File: config.mk
export PLATFORM = ihp-sg13g2
export DESIGN_NAME = gpio_irq_device
export DESIGN_NICKNAME = d
export VERILOG_FILES = /design/src/rtl/gpio_pkg.sv /design/src/rtl/gpio_pin_filter.sv /design/src/rtl/gpio_irq_device.sv
export SDC_FILE = /design/constraint.sdc
export NUM_CORES = 1
export LEC_CHECK = 0
export BUFFER_PORTS_ARGS = -buffer_cell sg13g2_buf_2
export CORE_ASPECT_RATIO = 1.4
export CORE_MARGIN = 20
export CORE_UTILIZATION = 51
export DETAILED_ROUTE_END_ITERATION = 16
export HOLD_SLACK_MARGIN = 0.05
export PLACE_DENSITY = 0.84
export RECOVER_POWER = 100
export SLEW_MARGIN = 20
export SYNTH_ARGS = -nofsm -noshare
export SYNTH_HDL_FRONTEND = slang
export SYNTH_SLANG_ARGS = --single-unit
File: constraint.sdc
create_clock -name clk -period 1.5 [get_ports clk]
set_input_delay 0 -clock clk [delete_from_list [all_inputs] [get_ports clk]]
set_output_delay 0 -clock clk [all_outputs]
set_load 0.02 [all_outputs]
File: src/rtl/gpio_pkg.sv
// Shared register map and bus helpers for the GPIO interrupt peripheral.
// Offset 0x2C (DEBOUNCE) is decoded only in builds that define GPIO_DEBOUNCE_EN.
package gpio_pkg;

  localparam logic [11:0] OFF_OE       = 12'h000;
  localparam logic [11:0] OFF_OUT      = 12'h004;
  localparam logic [11:0] OFF_OUT_SET  = 12'h008;
  localparam logic [11:0] OFF_OUT_CLR  = 12'h00C;
  localparam logic [11:0] OFF_OUT_TGL  = 12'h010;
  localparam logic [11:0] OFF_IN       = 12'h014;
  localparam logic [11:0] OFF_IRQ_EN   = 12'h018;
  localparam logic [11:0] OFF_IRQ_EDGE = 12'h01C;
  localparam logic [11:0] OFF_IRQ_POL  = 12'h020;
  localparam logic [11:0] OFF_IRQ_BOTH = 12'h024;
  localparam logic [11:0] OFF_IRQ_STAT = 12'h028;
  localparam logic [11:0] OFF_DEBOUNCE = 12'h02C;

  localparam logic [31:0] UNMAPPED_READ = 32'hFFFF_FFFF;

  function automatic logic [31:0] lane_mask(input logic [3:0] be);
    return {{8{be[3]}}, {8{be[2]}}, {8{be[1]}}, {8{be[0]}}};
  endfunction

endpackage

File: src/rtl/gpio_pin_filter.sv
// Per-pin input conditioning: 2-flop synchroniser, optional debounce, and a one-cycle delay for edge detection.
// The debounce stage exists only when GPIO_DEBOUNCE_EN is defined; otherwise the filtered value is the synchronised input.
module gpio_pin_filter
  import gpio_pkg::*;
#(
  parameter int IO_COUNT   = 16,
  parameter int DEBOUNCE_W = 8
) (
  input  logic                  clk,
  input  logic                  rst,
  input  logic [IO_COUNT-1:0]   pin_in,
  input  logic [DEBOUNCE_W-1:0] debounce,
  output logic [IO_COUNT-1:0]   filt,
  output logic [IO_COUNT-1:0]   rise,
  output logic [IO_COUNT-1:0]   fall
);

  logic [IO_COUNT-1:0] in_m_q, in_s_q, in_d_q;

  always_ff @(posedge clk) begin
    if (rst) begin
      in_m_q <= '0;
      in_s_q <= '0;
      in_d_q <= '0;
    end else begin
      in_m_q <= pin_in;
      in_s_q <= in_m_q;
      in_d_q <= filt;
    end
  end

`ifdef GPIO_DEBOUNCE_EN
  logic [IO_COUNT-1:0]   flt_q, flt_d;
  logic [DEBOUNCE_W-1:0] cnt_q [IO_COUNT];
  logic [DEBOUNCE_W-1:0] cnt_d [IO_COUNT];

  // Counter tracks consecutive cycles of disagreement; any agreement restarts it.
  always_comb begin
    flt_d = flt_q;
    for (int i = 0; i < IO_COUNT; i++) begin
      cnt_d[i] = '0;
      if (in_s_q[i] != flt_q[i]) begin
        if (cnt_q[i] == debounce) flt_d[i] = in_s_q[i];
        else                      cnt_d[i] = cnt_q[i] + 1'b1;
      end
    end
  end

  always_ff @(posedge clk) begin
    if (rst) begin
      flt_q <= '0;
      for (int i = 0; i < IO_COUNT; i++) cnt_q[i] <= '0;
    end else begin
      flt_q <= flt_d;
      cnt_q <= cnt_d;
    end
  end

  assign filt = flt_q;
`else
  logic unused_debounce;
  assign unused_debounce = ^debounce;
  assign filt = in_s_q;
`endif

  assign rise = filt & ~in_d_q;
  assign fall = ~filt & in_d_q;

endmodule

File: src/rtl/gpio_irq_device.sv
// GPIO peripheral: direction/output registers with atomic set/clear/toggle, per-pin level/edge interrupts, W1C status.
// Build option GPIO_DEBOUNCE_EN adds a DEBOUNCE register at 0x2C and a debounce stage ahead of the interrupt logic.
module gpio_irq_device
  import gpio_pkg::*;
#(
  parameter logic [3:0]          ID         = 4'h0,
  parameter int                  IO_COUNT   = 16,
  parameter logic [IO_COUNT-1:0] OE_RESET   = {IO_COUNT{1'b0}},
  parameter int                  DEBOUNCE_W = 8
) (
  input  logic                clk,
  input  logic                rst,
  input  logic                peripheralEnable,
  input  logic                peripheralBus_we,
  input  logic                peripheralBus_oe,
  output logic                peripheralBus_busy,
  input  logic [15:0]         peripheralBus_address,
  input  logic [3:0]          peripheralBus_byteSelect,
  output logic [31:0]         peripheralBus_dataRead,
  input  logic [31:0]         peripheralBus_dataWrite,
  output logic                requestOutput,
  input  logic [IO_COUNT-1:0] gpio_input,
  output logic [IO_COUNT-1:0] gpio_output,
  output logic [IO_COUNT-1:0] gpio_oe,
  output logic                gpio_irq
);

  logic [IO_COUNT-1:0] oe_q, oe_d, out_q, out_d, en_q, en_d;
  logic [IO_COUNT-1:0] irq_edge_q, irq_edge_d, pol_q, pol_d, both_q, both_d;
  logic [IO_COUNT-1:0] stat_q, stat_d, w1c, ev;
  logic [IO_COUNT-1:0] filt, rise, fall, wm, wv;
  logic                irq_q, irq_d;
  logic [DEBOUNCE_W-1:0] deb_val;
  logic                sel, wr, mapped;
  logic [11:0]         offset;
  logic [31:0]         mask32, wbits32, rd;

  assign sel     = peripheralEnable && (peripheralBus_address[15:12] == ID);
  assign wr      = sel && peripheralBus_we;
  assign offset  = {peripheralBus_address[11:2], 2'b00};
  assign mask32  = lane_mask(peripheralBus_byteSelect);
  assign wbits32 = peripheralBus_dataWrite & mask32;
  assign wm      = mask32[IO_COUNT-1:0];
  assign wv      = wbits32[IO_COUNT-1:0];

  logic unused_ok;
  assign unused_ok = ^{peripheralBus_address[1:0], wbits32, mask32};

`ifdef GPIO_DEBOUNCE_EN
  logic [DEBOUNCE_W-1:0] deb_q, deb_d;
  assign deb_val = deb_q;
`else
  assign deb_val = '0;
`endif

  gpio_pin_filter #(
    .IO_COUNT   (IO_COUNT),
    .DEBOUNCE_W (DEBOUNCE_W)
  ) u_filter (
    .clk      (clk),
    .rst      (rst),
    .pin_in   (gpio_input),
    .debounce (deb_val),
    .filt     (filt),
    .rise     (rise),
    .fall     (fall)
  );

  // Edge mode fires on any change when BOTH is set, otherwise only on the change landing at POL.
  assign ev = (~irq_edge_q & ~(filt ^ pol_q))
            | (irq_edge_q & (rise | fall) & (both_q | ~(filt ^ pol_q)));

  always_comb begin
    oe_d       = oe_q;
    out_d      = out_q;
    en_d       = en_q;
    irq_edge_d = irq_edge_q;
    pol_d      = pol_q;
    both_d     = both_q;
    w1c        = '0;
`ifdef GPIO_DEBOUNCE_EN
    deb_d      = deb_q;
`endif
    if (wr) begin
      case (offset)
        OFF_OE:       oe_d       = (oe_q & ~wm) | wv;
        OFF_OUT:      out_d      = (out_q & ~wm) | wv;
        OFF_OUT_SET:  out_d      = out_q | wv;
        OFF_OUT_CLR:  out_d      = out_q & ~wv;
        OFF_OUT_TGL:  out_d      = out_q ^ wv;
        OFF_IRQ_EN:   en_d       = (en_q & ~wm) | wv;
        OFF_IRQ_EDGE: irq_edge_d = (irq_edge_q & ~wm) | wv;
        OFF_IRQ_POL:  pol_d      = (pol_q & ~wm) | wv;
        OFF_IRQ_BOTH: both_d     = (both_q & ~wm) | wv;
        OFF_IRQ_STAT: w1c        = wv;
`ifdef GPIO_DEBOUNCE_EN
        OFF_DEBOUNCE: deb_d      = (deb_q & ~mask32[DEBOUNCE_W-1:0]) | wbits32[DEBOUNCE_W-1:0];
`endif
        default: ;
      endcase
    end
    // A new event in the same cycle as a W1C keeps the bit set.
    stat_d = (stat_q & ~w1c) | (ev & en_q);
    irq_d  = |(stat_q & en_q);
  end

  always_ff @(posedge clk) begin
    if (rst) begin
      oe_q       <= OE_RESET;
      out_q      <= '0;
      en_q       <= '0;
      irq_edge_q <= '0;
      pol_q      <= '0;
      both_q     <= '0;
      stat_q     <= '0;
      irq_q      <= 1'b0;
`ifdef GPIO_DEBOUNCE_EN
      deb_q      <= '0;
`endif
    end else begin
      oe_q       <= oe_d;
      out_q      <= out_d;
      en_q       <= en_d;
      irq_edge_q <= irq_edge_d;
      pol_q      <= pol_d;
      both_q     <= both_d;
      stat_q     <= stat_d;
      irq_q      <= irq_d;
`ifdef GPIO_DEBOUNCE_EN
      deb_q      <= deb_d;
`endif
    end
  end

  always_comb begin
    rd     = '0;
    mapped = 1'b1;
    case (offset)
      OFF_OE:       rd[IO_COUNT-1:0] = oe_q;
      OFF_OUT, OFF_OUT_SET, OFF_OUT_CLR, OFF_OUT_TGL:
                    rd[IO_COUNT-1:0] = out_q;
      OFF_IN:       rd[IO_COUNT-1:0] = filt;
      OFF_IRQ_EN:   rd[IO_COUNT-1:0] = en_q;
      OFF_IRQ_EDGE: rd[IO_COUNT-1:0] = irq_edge_q;
      OFF_IRQ_POL:  rd[IO_COUNT-1:0] = pol_q;
      OFF_IRQ_BOTH: rd[IO_COUNT-1:0] = both_q;
      OFF_IRQ_STAT: rd[IO_COUNT-1:0] = stat_q;
`ifdef GPIO_DEBOUNCE_EN
      OFF_DEBOUNCE: rd[DEBOUNCE_W-1:0] = deb_q;
`endif
      default:      mapped = 1'b0;
    endcase
  end

  assign requestOutput          = sel && peripheralBus_oe && mapped;
  assign peripheralBus_dataRead = requestOutput ? rd : UNMAPPED_READ;
  assign peripheralBus_busy     = 1'b0;
  assign gpio_output            = out_q;
  assign gpio_oe                = oe_q;
  assign gpio_irq               = irq_q;

endmodule

Yosys cells after proc, flatten, opt, wreduce, memory -nomap -nowiden

Index checks and enable logic that the tools add are counted.

Register bits after elaboration: 161
Bits of input ports: 73
Logic and storage cells: 79

Eq/ne operators: 10
Muxes and demuxes: 6
Bitwise operators: 36
Reduce and logical (&&, ||, !) cells: 16

Operators with widths:

| kind                                           | count |
|---|---|
| AND 16 bit                                     | 16 |
| bitwise OR 16 bit                              | 11 |
| case mux 16 bit (8 select lines)               | 1 |
| inverter 16 bit                                | 7 |
| case mux 16 bit (4 select lines)               | 1 |
| == test 10 x 3 -> 1 bit, second input constant | 4 |
| 2-to-1 mux 16 bit                              | 2 |
| 2-to-1 mux 32 bit                              | 1 |
| bitwise XOR 16 bit                             | 2 |
| == test 10 x 4 -> 1 bit, second input constant | 3 |
| == test 10 x 2 -> 1 bit, second input constant | 2 |
| OR reduction 16 bit                            | 1 |
| logical NOT 12 bit                             | 1 |
| AND reduction 2 bit                            | 6 |
| OR reduction 11 bit                            | 1 |
| == test 10 x 1 -> 1 bit, second input constant | 1 |
| logical AND 1 bit                              | 4 |
| logical NOT 4 bit                              | 1 |
| nonzero test 4 bit                             | 1 |
| OR reduction 4 bit                             | 1 |
| 2-to-1 mux 1 bit                               | 1 |

Logic depth before layout (Yosys ltp)

Gate-level depths: netlist of the first run.

Word-level depth: 8
Gate-level depth with buffers: 9
Mapped depth without buffers: 5

By module

Synthesis of the first run repeated with hierarchy kept, for this count alone.

Cell total of the unflattened synthesis: 996
Area total of the unflattened synthesis: 15944.2 µm²

By module, submodules not included:

| module          | times used | cells an instance | area an instance (µm²) | sequential area each (µm²) |
|---|---|---|---|---|
| gpio_irq_device | 1          | 862               | 12622.1                | 5535.7 |
| gpio_pin_filter | 1          | 134               | 3322.2                 | 2351.5 |

Worst setup path after synthesis of the first run

Ideal clock, no wire load.

Kind: input-to-output
From: in peripheralBus_address[10]
To: out peripheralBus_dataRead[10]
Arrival time: 1.082 ns
Slack: 0.418 ns
Stages: 8
Path buffers: 3
Cell sequence: nor4_2 > and3_1 > buf_4 > nand4_1 > buf_2 > buf_4 > a221oi_1 > o21ai_1

Cells in the longest elaborated chain, start to end: 5

RTL lines:

| element                                               | RTL line               | source |
|---|---|---|
| from (decl)                                           | gpio_irq_device.sv:17  | `input logic [15:0] peripheralBus_address,` |
| == test 10 x 4 -> 1 bit, or another cell as far along | gpio_irq_device.sv:138 | `case (offset)` |
| OR reduction 11 bit (no source line)                  | n/a                    |  |
| 2-to-1 mux 1 bit                                      | gpio_irq_device.sv:138 |  |
| logical AND 1 bit                                     | gpio_irq_device.sv:155 | `assign requestOutput = sel && peripheralBus_oe && mapped;` |
| 2-to-1 mux 32 bit (*)                                 | gpio_irq_device.sv:156 | `assign peripheralBus_dataRead = requestOutput ? rd : UNMAPPED_READ;` |
| to (decl)                                             | gpio_irq_device.sv:19  | `output logic [31:0] peripheralBus_dataRead,` |

Mark *: on every way between the ends. The rest lies on a longest branch, timed or not.

Final worst setup path of the first run

From: in peripheralBus_we
To: reg both_q[2]

Cells in the longest elaborated chain, start to end: 2

RTL lines:

| element                              | RTL line               | source |
|---|---|---|
| from (decl)                          | gpio_irq_device.sv:14  | `input logic peripheralBus_we,` |
| logical AND 1 bit                    | gpio_irq_device.sv:39  | `assign wr = sel && peripheralBus_we;` |
| AND reduction 2 bit (no source line) | n/a                    |  |
| to (signal assigned)                 | gpio_irq_device.sv:126 | `both_q <= both_d;` |
| to (decl)                            | gpio_irq_device.sv:29  | `logic [IO_COUNT-1:0] irq_edge_q, irq_edge_d, pol_q, pol_d, both_q, both_d;` |

No other way between the ends.
A chain may end at the register's enable or synchronous reset.

==> results of run 1 <==
cell usage after synthesis, types with 8 or more instances:
cell,instances
dfrbpq_1,161
nand2_1,132
nor2b_1,101
buf_1,91
a21oi_1,82
a22oi_1,55
o21ai_1,55
a221oi_1,38
mux2_1,34
nor2_1,27
inv_1,26
xnor2_1,23
nand3_1,17
a21o_1,16
buf_2,14
nand4_1,12
nand2b_1,11
nor3_1,11
nor3_2,10
xor2_1,9
and2_1,8
nor4_1,8
metal layers:
layer | global-route usage, % | vias to the layer above | part of all wire [%]
Metal3 | 14.0 | 491 | 38
Metal4 | 1.25 | 9 | 9.8
Metal5 | 0 | - | 0.088
Metal2 | 29.7 | 3689 | 52
Metal1 | - | 4005 | -
through the flow:
step / util (%) / hold WS [ps]
2_1_floorplan: - / 90.1
3_3_place_gp: 58.8 / 155
3_5_place_dp: 58.8 / 154
4_1_cts: 65.9 / 61.4
5_1_grt: 65.4 / 109
6_report: 65.4 / 120
timing repair:
item                                   in CTS  in global routing
setup buffers                               0                  0
endpoints found under the hold margin     129                  0
resized for setup                           0                  1
hold buffers                               39                  0
setup endpoints to repair                   0                  3
flip-flops by register name, indices dropped and copies added, names as in the netlist:
register         count
u_filter.in_d_q     16
both_q              16
pol_q               16
u_filter.filt       16
irq_edge_q          16
en_q                16
gpio_irq             1
u_filter.in_m_q     16
gpio_output         16
stat_q              16
gpio_oe             16
logic make-up after synthesis:
kind of cell	count (synthesis)	synth area share (%)
compound gates	246	16.5
xor+xnor	32	2.95
flops	161	50.1
buf+inv	137	6.46
simple gates	356	20.0
other cells	2	0.0922
mux	34	3.92
report_power, final:
part / switching, W / internal (W) / total (W)
Clock: 0.00145 / 0.00316 / 0.00461
Sequential: 0.0000223 / 0.00587 / 0.00589
Combinational: 0.000267 / 0.000175 / 0.000442
Total: 0.00174 / 0.00921 / 0.0109
layout make-up:
| cell class | instances | area share (%) |
|---|---|---|
| timing repair buffer | 250 | 11.5 |
| tie | 162 | 5.94 |
| inverter | 27 | 0.751 |
| sequential | 161 | 39.8 |
| clock buffer | 49 | 7.60 |
| clock inverter | 1 | 0.0275 |
| multi-input combinational | 668 | 34.4 |
tightest hold or removal path, cell delays in order:
cell      delay, ps
buf_2            90
nand2b_1        120
nor4_2          110
a22oi_1         100
nor3_1           40
worst paths after layout:
check	end	slack [ps]	cells after the start
max reg2reg	both_q[2]$_SDFFE_PP0P_	650	3
max	both_q[2]$_SDFFE_PP0P_	50	8
min reg2reg	u_filter.filt[7]$_SDFF_PP0_	250	1
min	gpio_output[8]$_SDFFE_PP0P_	120	5
==> metrics.sh, run 1 <==
RUN_STATUS='complete, but fails checks'
FAILED_CHECKS='max-fanout violations'
RSZ0062_AT_GRT='false'
ROUTED_LENGTH_ON_METAL4_MM=3.70
DIE_AREA_UM2=46700
CRIT_START='peripheralBus_we'
DRT-VIAS-PER-INSTANCE=6.22
CRITICAL_PATH_REQUIRED_TIME_PS=1750
MOST_FREQUENT_CELLS_IN_THE_LAYOUT='161 x dfrbpq_1, 161 x tiehi, 158 x buf_1, 132 x nand2_1, 101 x nor2b_1'
FINAL_LAYOUT_SIZE_SUFFIX_GT1_SHARE_PCT=8.80
CLOCK.FMAX_MHz=689
DIE_WD_UM=189
SYN_TO_FINAL_GROWTH_PCT=25.7
FINAL_MAX_SLEW_VIOL_COUNT=0
PLACEDINSTANCEAREA_UM2=17800
SYN_INST=968
SYNTH_SEQUENTIAL_AREA_RATIO_PCT=50.1
WORST_CLOCK_SKEW_PS=4.74
FINISH.INSTANCE_AREA_UM2=19800
MAXCAPVIOLCOUNT=0
CRIT_PATH_MAX_FANOUT=8
R2R_PATH_START='both_q[2]$_SDFFE_PP0P_'
INITIAL_CORE_UTIL_PCT=52.0
ROWS=54
PORTBUFFERS=118
POWER_DENSITY_nW_PER_UM2=553
MIN-DELAY-START='peripheralBus_address[5]'
HTREE_LEVELS=5
WORST_SETUP_SP_TYPE='primary input'
SYNTHDOMINANTAREACELLTYPE='dfrbpq_1'
CRIT_ARRIVAL_PS=1700
SYNTH.CELL_AREA_UM2=15800
AREA_TAKEN_BY_FLIP_FLOPS_AND_LATCHES_UM2=7890
WORST_SKEW_PAIR.LATE_LATENCY_PS=380
BUFFER_LEVELS_ON_THE_LONGEST_CLOCK_PATH=3
ROUTED-VIA-COUNT=8194
TIMING.CRITICAL_PATH.BUF_INV=3
ANTENNA_FOUND_INITIAL=0
TIMING.FINAL.CRIT_PERIOD_PS=1450
MAXIMUM_NUMBER_OF_PINS_ON_ONE_NET_BEFORE_GLOBAL_ROUTE_REPAIR=17
WORST_PIN_SLEW_PS=432
CLK_TRANSITION_REPORTED_PATHS_PS=30
DRV_FANOUT=1
DETAILROUTE.WIRELENGTH.METAL3_MM=14.2
POWER.STATIC_LEAKAGE_nW=769
POST-DP-HPWL_MM=28.0
IO-PIN-COUNT=140
SYNTH.TOP_CELLS.BY_AREA='dfrbpq_1 50%, nand2_1 6.1%, nor2b_1 5.8%'
FINAL_MIN_PERIOD_OVER_CLOCK_PERIOD_PCT=96.7
YS_SEQ_ELEMENTS=161
FINALSETUPVIOLCOUNT=0
CRITICAL_PATH.ENDPOINT_TYPE='flip-flop'
DRT_ITER0_DRC=769
CRITICAL_PATH.TOP_DELAY_FAMILY='buffers and inverters'
METAL2_LENGTH_MM=19.7
GLOBALROUTE.TOTALOVERFLOW=0
SETUP_TNS_PS=0
COUNT_OF_ANTENNA_DIODES_IN_THE_LAYOUT=0
WIRE_LENGTH_OF_THE_FIRST_GLOBAL_ROUTING_PASS_MM=57.1
CLOCKROOTBUFFER='buf_8'
DPL.CELL_COUNT=1229
CTS_TREE='built'
CLOCK_SINK_COUNT=161
ROUTED_WL_MM=37.6
TIMING.FINAL.WS_SETUP_PS=48.8
TIMING.SLEW.HEADROOM_PCT=82.8
TOTAL_NUMBER_OF_TAP_CELLS=0
SYNTH.YOSYS.WARNINGS=1
TOTAL_POWER_W=0.0109
CRITICALPATHCATEGORY='primary input to flip-flop'
DRC=0
SYNTH_TOP_AREA_SHARE_PCT=50.1
PLACE_WS_PS=140
VDD_IR_DROP_MAX_mV=9.23
GRT_USAGE_PCT=10.7
WORST_HOLD_PATH_TYPE='primary input to flip-flop'
CRITICAL-PATH-SLOWEST-CELL='dlygate4sd3_1'
FIRST_GLOBAL_VIAS=7822
FINALNONFILLERCELLS=1318
GP_CONGESTION=0.541
CTS_BUFFER_COUNT=49
DETAIL-ROUTE-ANTENNA-NETS=0
DR_WL_CELL_UM=28.5
CRITPATHMAXSTAGEDELAY_PS=390
HOLD_VIOLATIONS=0
FILLER_CELL_COUNT=1521
DR.PASS1.ITERS=5
YOSYS_MOST_USED_DFF='dfrbpq_1'
AREA_OCCUPIED_BY_MULTI_INPUT_GATES_UM2=6810
YS_TYPES=34
WORSTPATHCELLLIST='dlygate4sd3_1 > buf_2 > and2_1 > and2_1 > and4_1 > nand2_1 > a21oi_1 > dlygate4sd3_1'
DIE_HEIGHT_UM=248
POSTSYNTHAREAPERCELL_UM2=16.3
DESIGN.CORE.AREA_UM2=30300
DESIGN.FINAL.NETS=1392
Power figures use the tool's default switching activity.
==> run 2: changes to the inputs <==
Settings changed: CORE_UTILIZATION 51 to 55, CTS_CLUSTER_DIAMETER set to 80, PLACE_DENSITY 0.84 to 0.89.
==> run 2 against run 1 <==
Net effect: the run still ends with max-fanout violations unresolved; count of clock-buffer cells in the layout did not move; critical path depth rose by 1; flip-flop and latch count is the same; largest cell class unchanged; global-route usage grew 0.60 points; power shrank 0.17%; non-clock buffer count is 8 lower; via count decreased by 0.79%; hold slack worse by 21 ps.
==> metrics.sh, run 2 (synthesis gave the netlist of run 1 again) <==
CLKPWRFRAC_PCT=42.1  # about the same
CRIT_PATH_MAX_FANOUT=8  # unchanged
PLACEDINSTANCEAREA_UM2=17800  # about the same
DRT-VIAS-PER-INSTANCE=6.21  # was 6.22
TIMING.HOLD.WS_PS=98.6  # was 120 ps
GRT_USAGE_PCT=11.3  # was 10.7%
SETUP_TNS_PS=0  # unchanged
WORSTPATHCELLLIST='buf_2 > buf_1 > and2_1 > inv_1 > nor3_2 > buf_1 > a221oi_1 > o21ai_1 > buf_2'  # was dlygate4sd3_1 > buf_2 > and2_1 > and2_1 > and4_1 > nand2_1 > a21oi_1 > dlygate4sd3_1
SYN_TO_FINAL_GROWTH_PCT=25.1  # was 25.7%
DIE_HEIGHT_UM=240  # was 248 um
POWER_DENSITY_nW_PER_UM2=554  # was 553 nW/um^2
WORST_CLOCK_SKEW_PS=7.80  # was 4.74 ps
DESIGN.CORE.AREA_UM2=28000  # was 30,300 um^2
DR_WL_CELL_UM=28.5  # about the same
ROUTED-VIA-COUNT=8129  # was 8,194
TOTAL_NUMBER_OF_TAP_CELLS=0  # unchanged
IO-PIN-COUNT=140  # unchanged
ROWS=52  # was 54
RSZ0062_AT_GRT='false'  # unchanged
INITIAL_CORE_UTIL_PCT=56.2  # was 52.0%
GP_CONGESTION=0.555  # was 0.541
COUNT_OF_ANTENNA_DIODES_IN_THE_LAYOUT=0  # unchanged
CLK_TRANSITION_REPORTED_PATHS_PS=30  # about the same
TIMING.FINAL.CRIT_PERIOD_PS=1400  # was 1450 ps
CRITICALPATHCATEGORY='primary input to output port'  # was primary input to flip-flop
TIMING.CRITICAL_PATH.BUF_INV=5  # was 3
DRV_FANOUT=1  # unchanged
FINAL_MAX_SLEW_VIOL_COUNT=0  # unchanged
MAXCAPVIOLCOUNT=0  # unchanged
WORST_SKEW_PAIR.LATE_LATENCY_PS=370  # was 380 ps
SEQPWRFRAC_PCT=53.9  # was 53.8%
DR.PASS1.ITERS=5  # unchanged
GLOBALROUTE.TOTALOVERFLOW=0  # unchanged
COMB_POWER_SHARE_PCT=3.9  # was 4.0%
CTS_SETUP_BUFFERS=0  # unchanged
POWER.STATIC_LEAKAGE_nW=638  # was 769 nW
P_SW_SHARE_PCT=15.8  # was 15.9%
HOLD_VIOLATIONS=0  # unchanged
WORSTREGTOREGCELLS=5  # was 3
MAXIMUM_NUMBER_OF_PINS_ON_ONE_NET_BEFORE_GLOBAL_ROUTE_REPAIR=17  # unchanged
DRC=0  # unchanged
HOLD_PATH_DEPTH=4  # was 5
FINAL_LAYOUT_SIZE_SUFFIX_GT1_SHARE_PCT=9.01  # was 8.80%
CLOCK_SINK_COUNT=161  # unchanged
WORST_PIN_SLEW_PS=351  # was 432 ps
CRITICAL_PATH_REQUIRED_TIME_PS=1500  # was 1750 ps
DRT_ITER0_DRC=804  # was 769
REG2REG_SLACK_PS=670  # was 650 ps
CRITICAL_PATH.TOP_DELAY_FAMILY='buffers and inverters'  # unchanged
CTS_BUFFER_COUNT=49  # unchanged
TIMING.SLEW.HEADROOM_PCT=86.0  # was 82.8%
CTS_RESIZED=0  # unchanged
WIRE_LENGTH_OF_THE_FIRST_GLOBAL_ROUTING_PASS_MM=56.4  # was 57.1 mm
FINALSETUPVIOLCOUNT=0  # unchanged
FIRST_GLOBAL_VIAS=7755  # was 7,822
CLOCK.FMAX_MHz=715  # was 689 MHz
MOST_FREQUENT_CELLS_IN_THE_LAYOUT='161 x dfrbpq_1, 161 x tiehi, 148 x buf_1, 132 x nand2_1, 101 x nor2b_1'  # was 161 x dfrbpq_1, 161 x tiehi, 158 x buf_1, 132 x nand2_1, 101 x nor2b_1
VDD_IR_DROP_MAX_mV=11.9  # was 9.23 mV
DETAIL-ROUTE-ANTENNA-NETS=0  # unchanged
FAILED_CHECKS='max-fanout violations'  # unchanged
CTS_TREE='built'  # unchanged
CRIT_ARRIVAL_PS=1400  # was 1700 ps
ROUTED_WL_MM=37.3  # was 37.6 mm
FINISH.INSTANCE_AREA_UM2=19700  # was 19,800 um^2
P_SWITCHING_W=0.00173  # was 0.00174 W
RUN_STATUS='complete, but fails checks'  # unchanged
REG2REG_TO='stat_q[15]$_SDFF_PP0_'  # was both_q[2]$_SDFFE_PP0P_
ANTENNA_FOUND_INITIAL=0  # unchanged
POST-DP-HPWL_MM=27.9  # was 28.0 mm
CLOCKROOTBUFFER='buf_8'  # unchanged
CRITICAL-PATH-SLOWEST-CELL='and2_1'  # was dlygate4sd3_1
R2R_PATH_START='u_filter.filt[15]$_SDFF_PP0_'  # was both_q[2]$_SDFFE_PP0P_
WORST_SETUP_SP_TYPE='primary input'  # unchanged
FINAL_MIN_PERIOD_OVER_CLOCK_PERIOD_PCT=93.3  # was 96.7%
HTREE_LEVELS=5  # unchanged
CRITICAL_PATH.ENDPOINT_TYPE='output port'  # was flip-flop
WORST_HOLD_PATH_TYPE='primary input to flip-flop'  # unchanged
CRITPATHMAXSTAGEDELAY_PS=240  # was 390 ps
DIE_AREA_UM2=44000  # was 46,700 um^2
DESIGN.FINAL.NETS=1384  # was 1,392
BUFFER_LEVELS_ON_THE_LONGEST_CLOCK_PATH=3  # unchanged
WORSTHOLDENDPOINT='both_q[8]$_SDFFE_PP0P_'  # was gpio_output[8]$_SDFFE_PP0P_
INTERNAL_POWER_CONSUMPTION_W=0.00920  # was 0.00921 W
PORTBUFFERS=118  # unchanged
DIE_WD_UM=183  # was 189 um
MIN-DELAY-START='peripheralBus_byteSelect[1]'  # was peripheralBus_address[5]
## run 2: area by class of cell
type / count / area (um^2)
clock inverters: 1 / 5.44
flip-flops and latches: 161 / 7890
fillers: 1298 / 8310
tie cells: 162 / 1180
clock buffers: 49 / 1500
multi-input cells: 668 / 6800
inverters: 27 / 147
repair buffers: 242 / 2190
## run 2: repair_timing
item | in CTS | in global routing
endpoints found under the setup margin | 0 | 0
hold buffers | 36 | 0
endpoints found under the hold margin | 128 | 0
## run 2: routing by layer
metal,vias to the layer above,wire length [um],global-route usage [%]
Metal3,571,14000,14.9
Metal1,3994,-,-
Metal2,3554,18800,30.9
Metal5,-,104,0
Metal4,10,4440,1.60
## run 2: metrics by stage
stage / utilization (%) / std cells / worst slack [ps] / power, W
finish: 70.3 / 1310 / 101 / 0.0109
global route: 70.3 / 1310 / 2.13 / 0.0112
CTS: 70.9 / 1310 / 157 / 0.0109
detailed placement: 63.4 / 1224 / 118 / 0.00629
global placement: 63.4 / 1224 / 182 / 0.00628
floorplan: - / 1128 / 418 / 0.00617
## run 2: worst max-delay path by stage
stage | start | to | slack [ps] | cells after the start
after floorplan | peripheralBus_address[10] | peripheralBus_dataRead[10] | 420 | 8
after global placement | peripheralBus_address[2] | gpio_output[7]$_SDFFE_PP0P_ | 180 | 7
after detailed placement | peripheralBus_address[2] | gpio_output[6]$_SDFFE_PP0P_ | 120 | 7
after CTS | peripheralBus_address[10] | peripheralBus_dataRead[6] | 160 | 9
after global routing | peripheralBus_address[10] | peripheralBus_dataRead[6] | 2 | 9
final | peripheralBus_address[2] | peripheralBus_dataRead[7] | 100 | 9
## run 2: worst register-to-register path, stage by stage, from the launching register on
cell and delay [ps]:
dfrbpq_1 240, xor2_1 150, nand3_1 100, nand3_1 80, nand2_1 70, a21oi_1 60
## run 2: power by group through the flow
stage | registers [W] | logic [W] | clock network, W
4_1_cts | 0.00589 | 0.000416 | 0.00461
2_1_floorplan | 0.00593 | 0.000240 | 0
3_5_place_dp | 0.00594 | 0.000356 | 0
5_1_grt | 0.00589 | 0.000470 | 0.00481
6_report | 0.00589 | 0.000431 | 0.00460
3_3_place_gp | 0.00594 | 0.000347 | 0
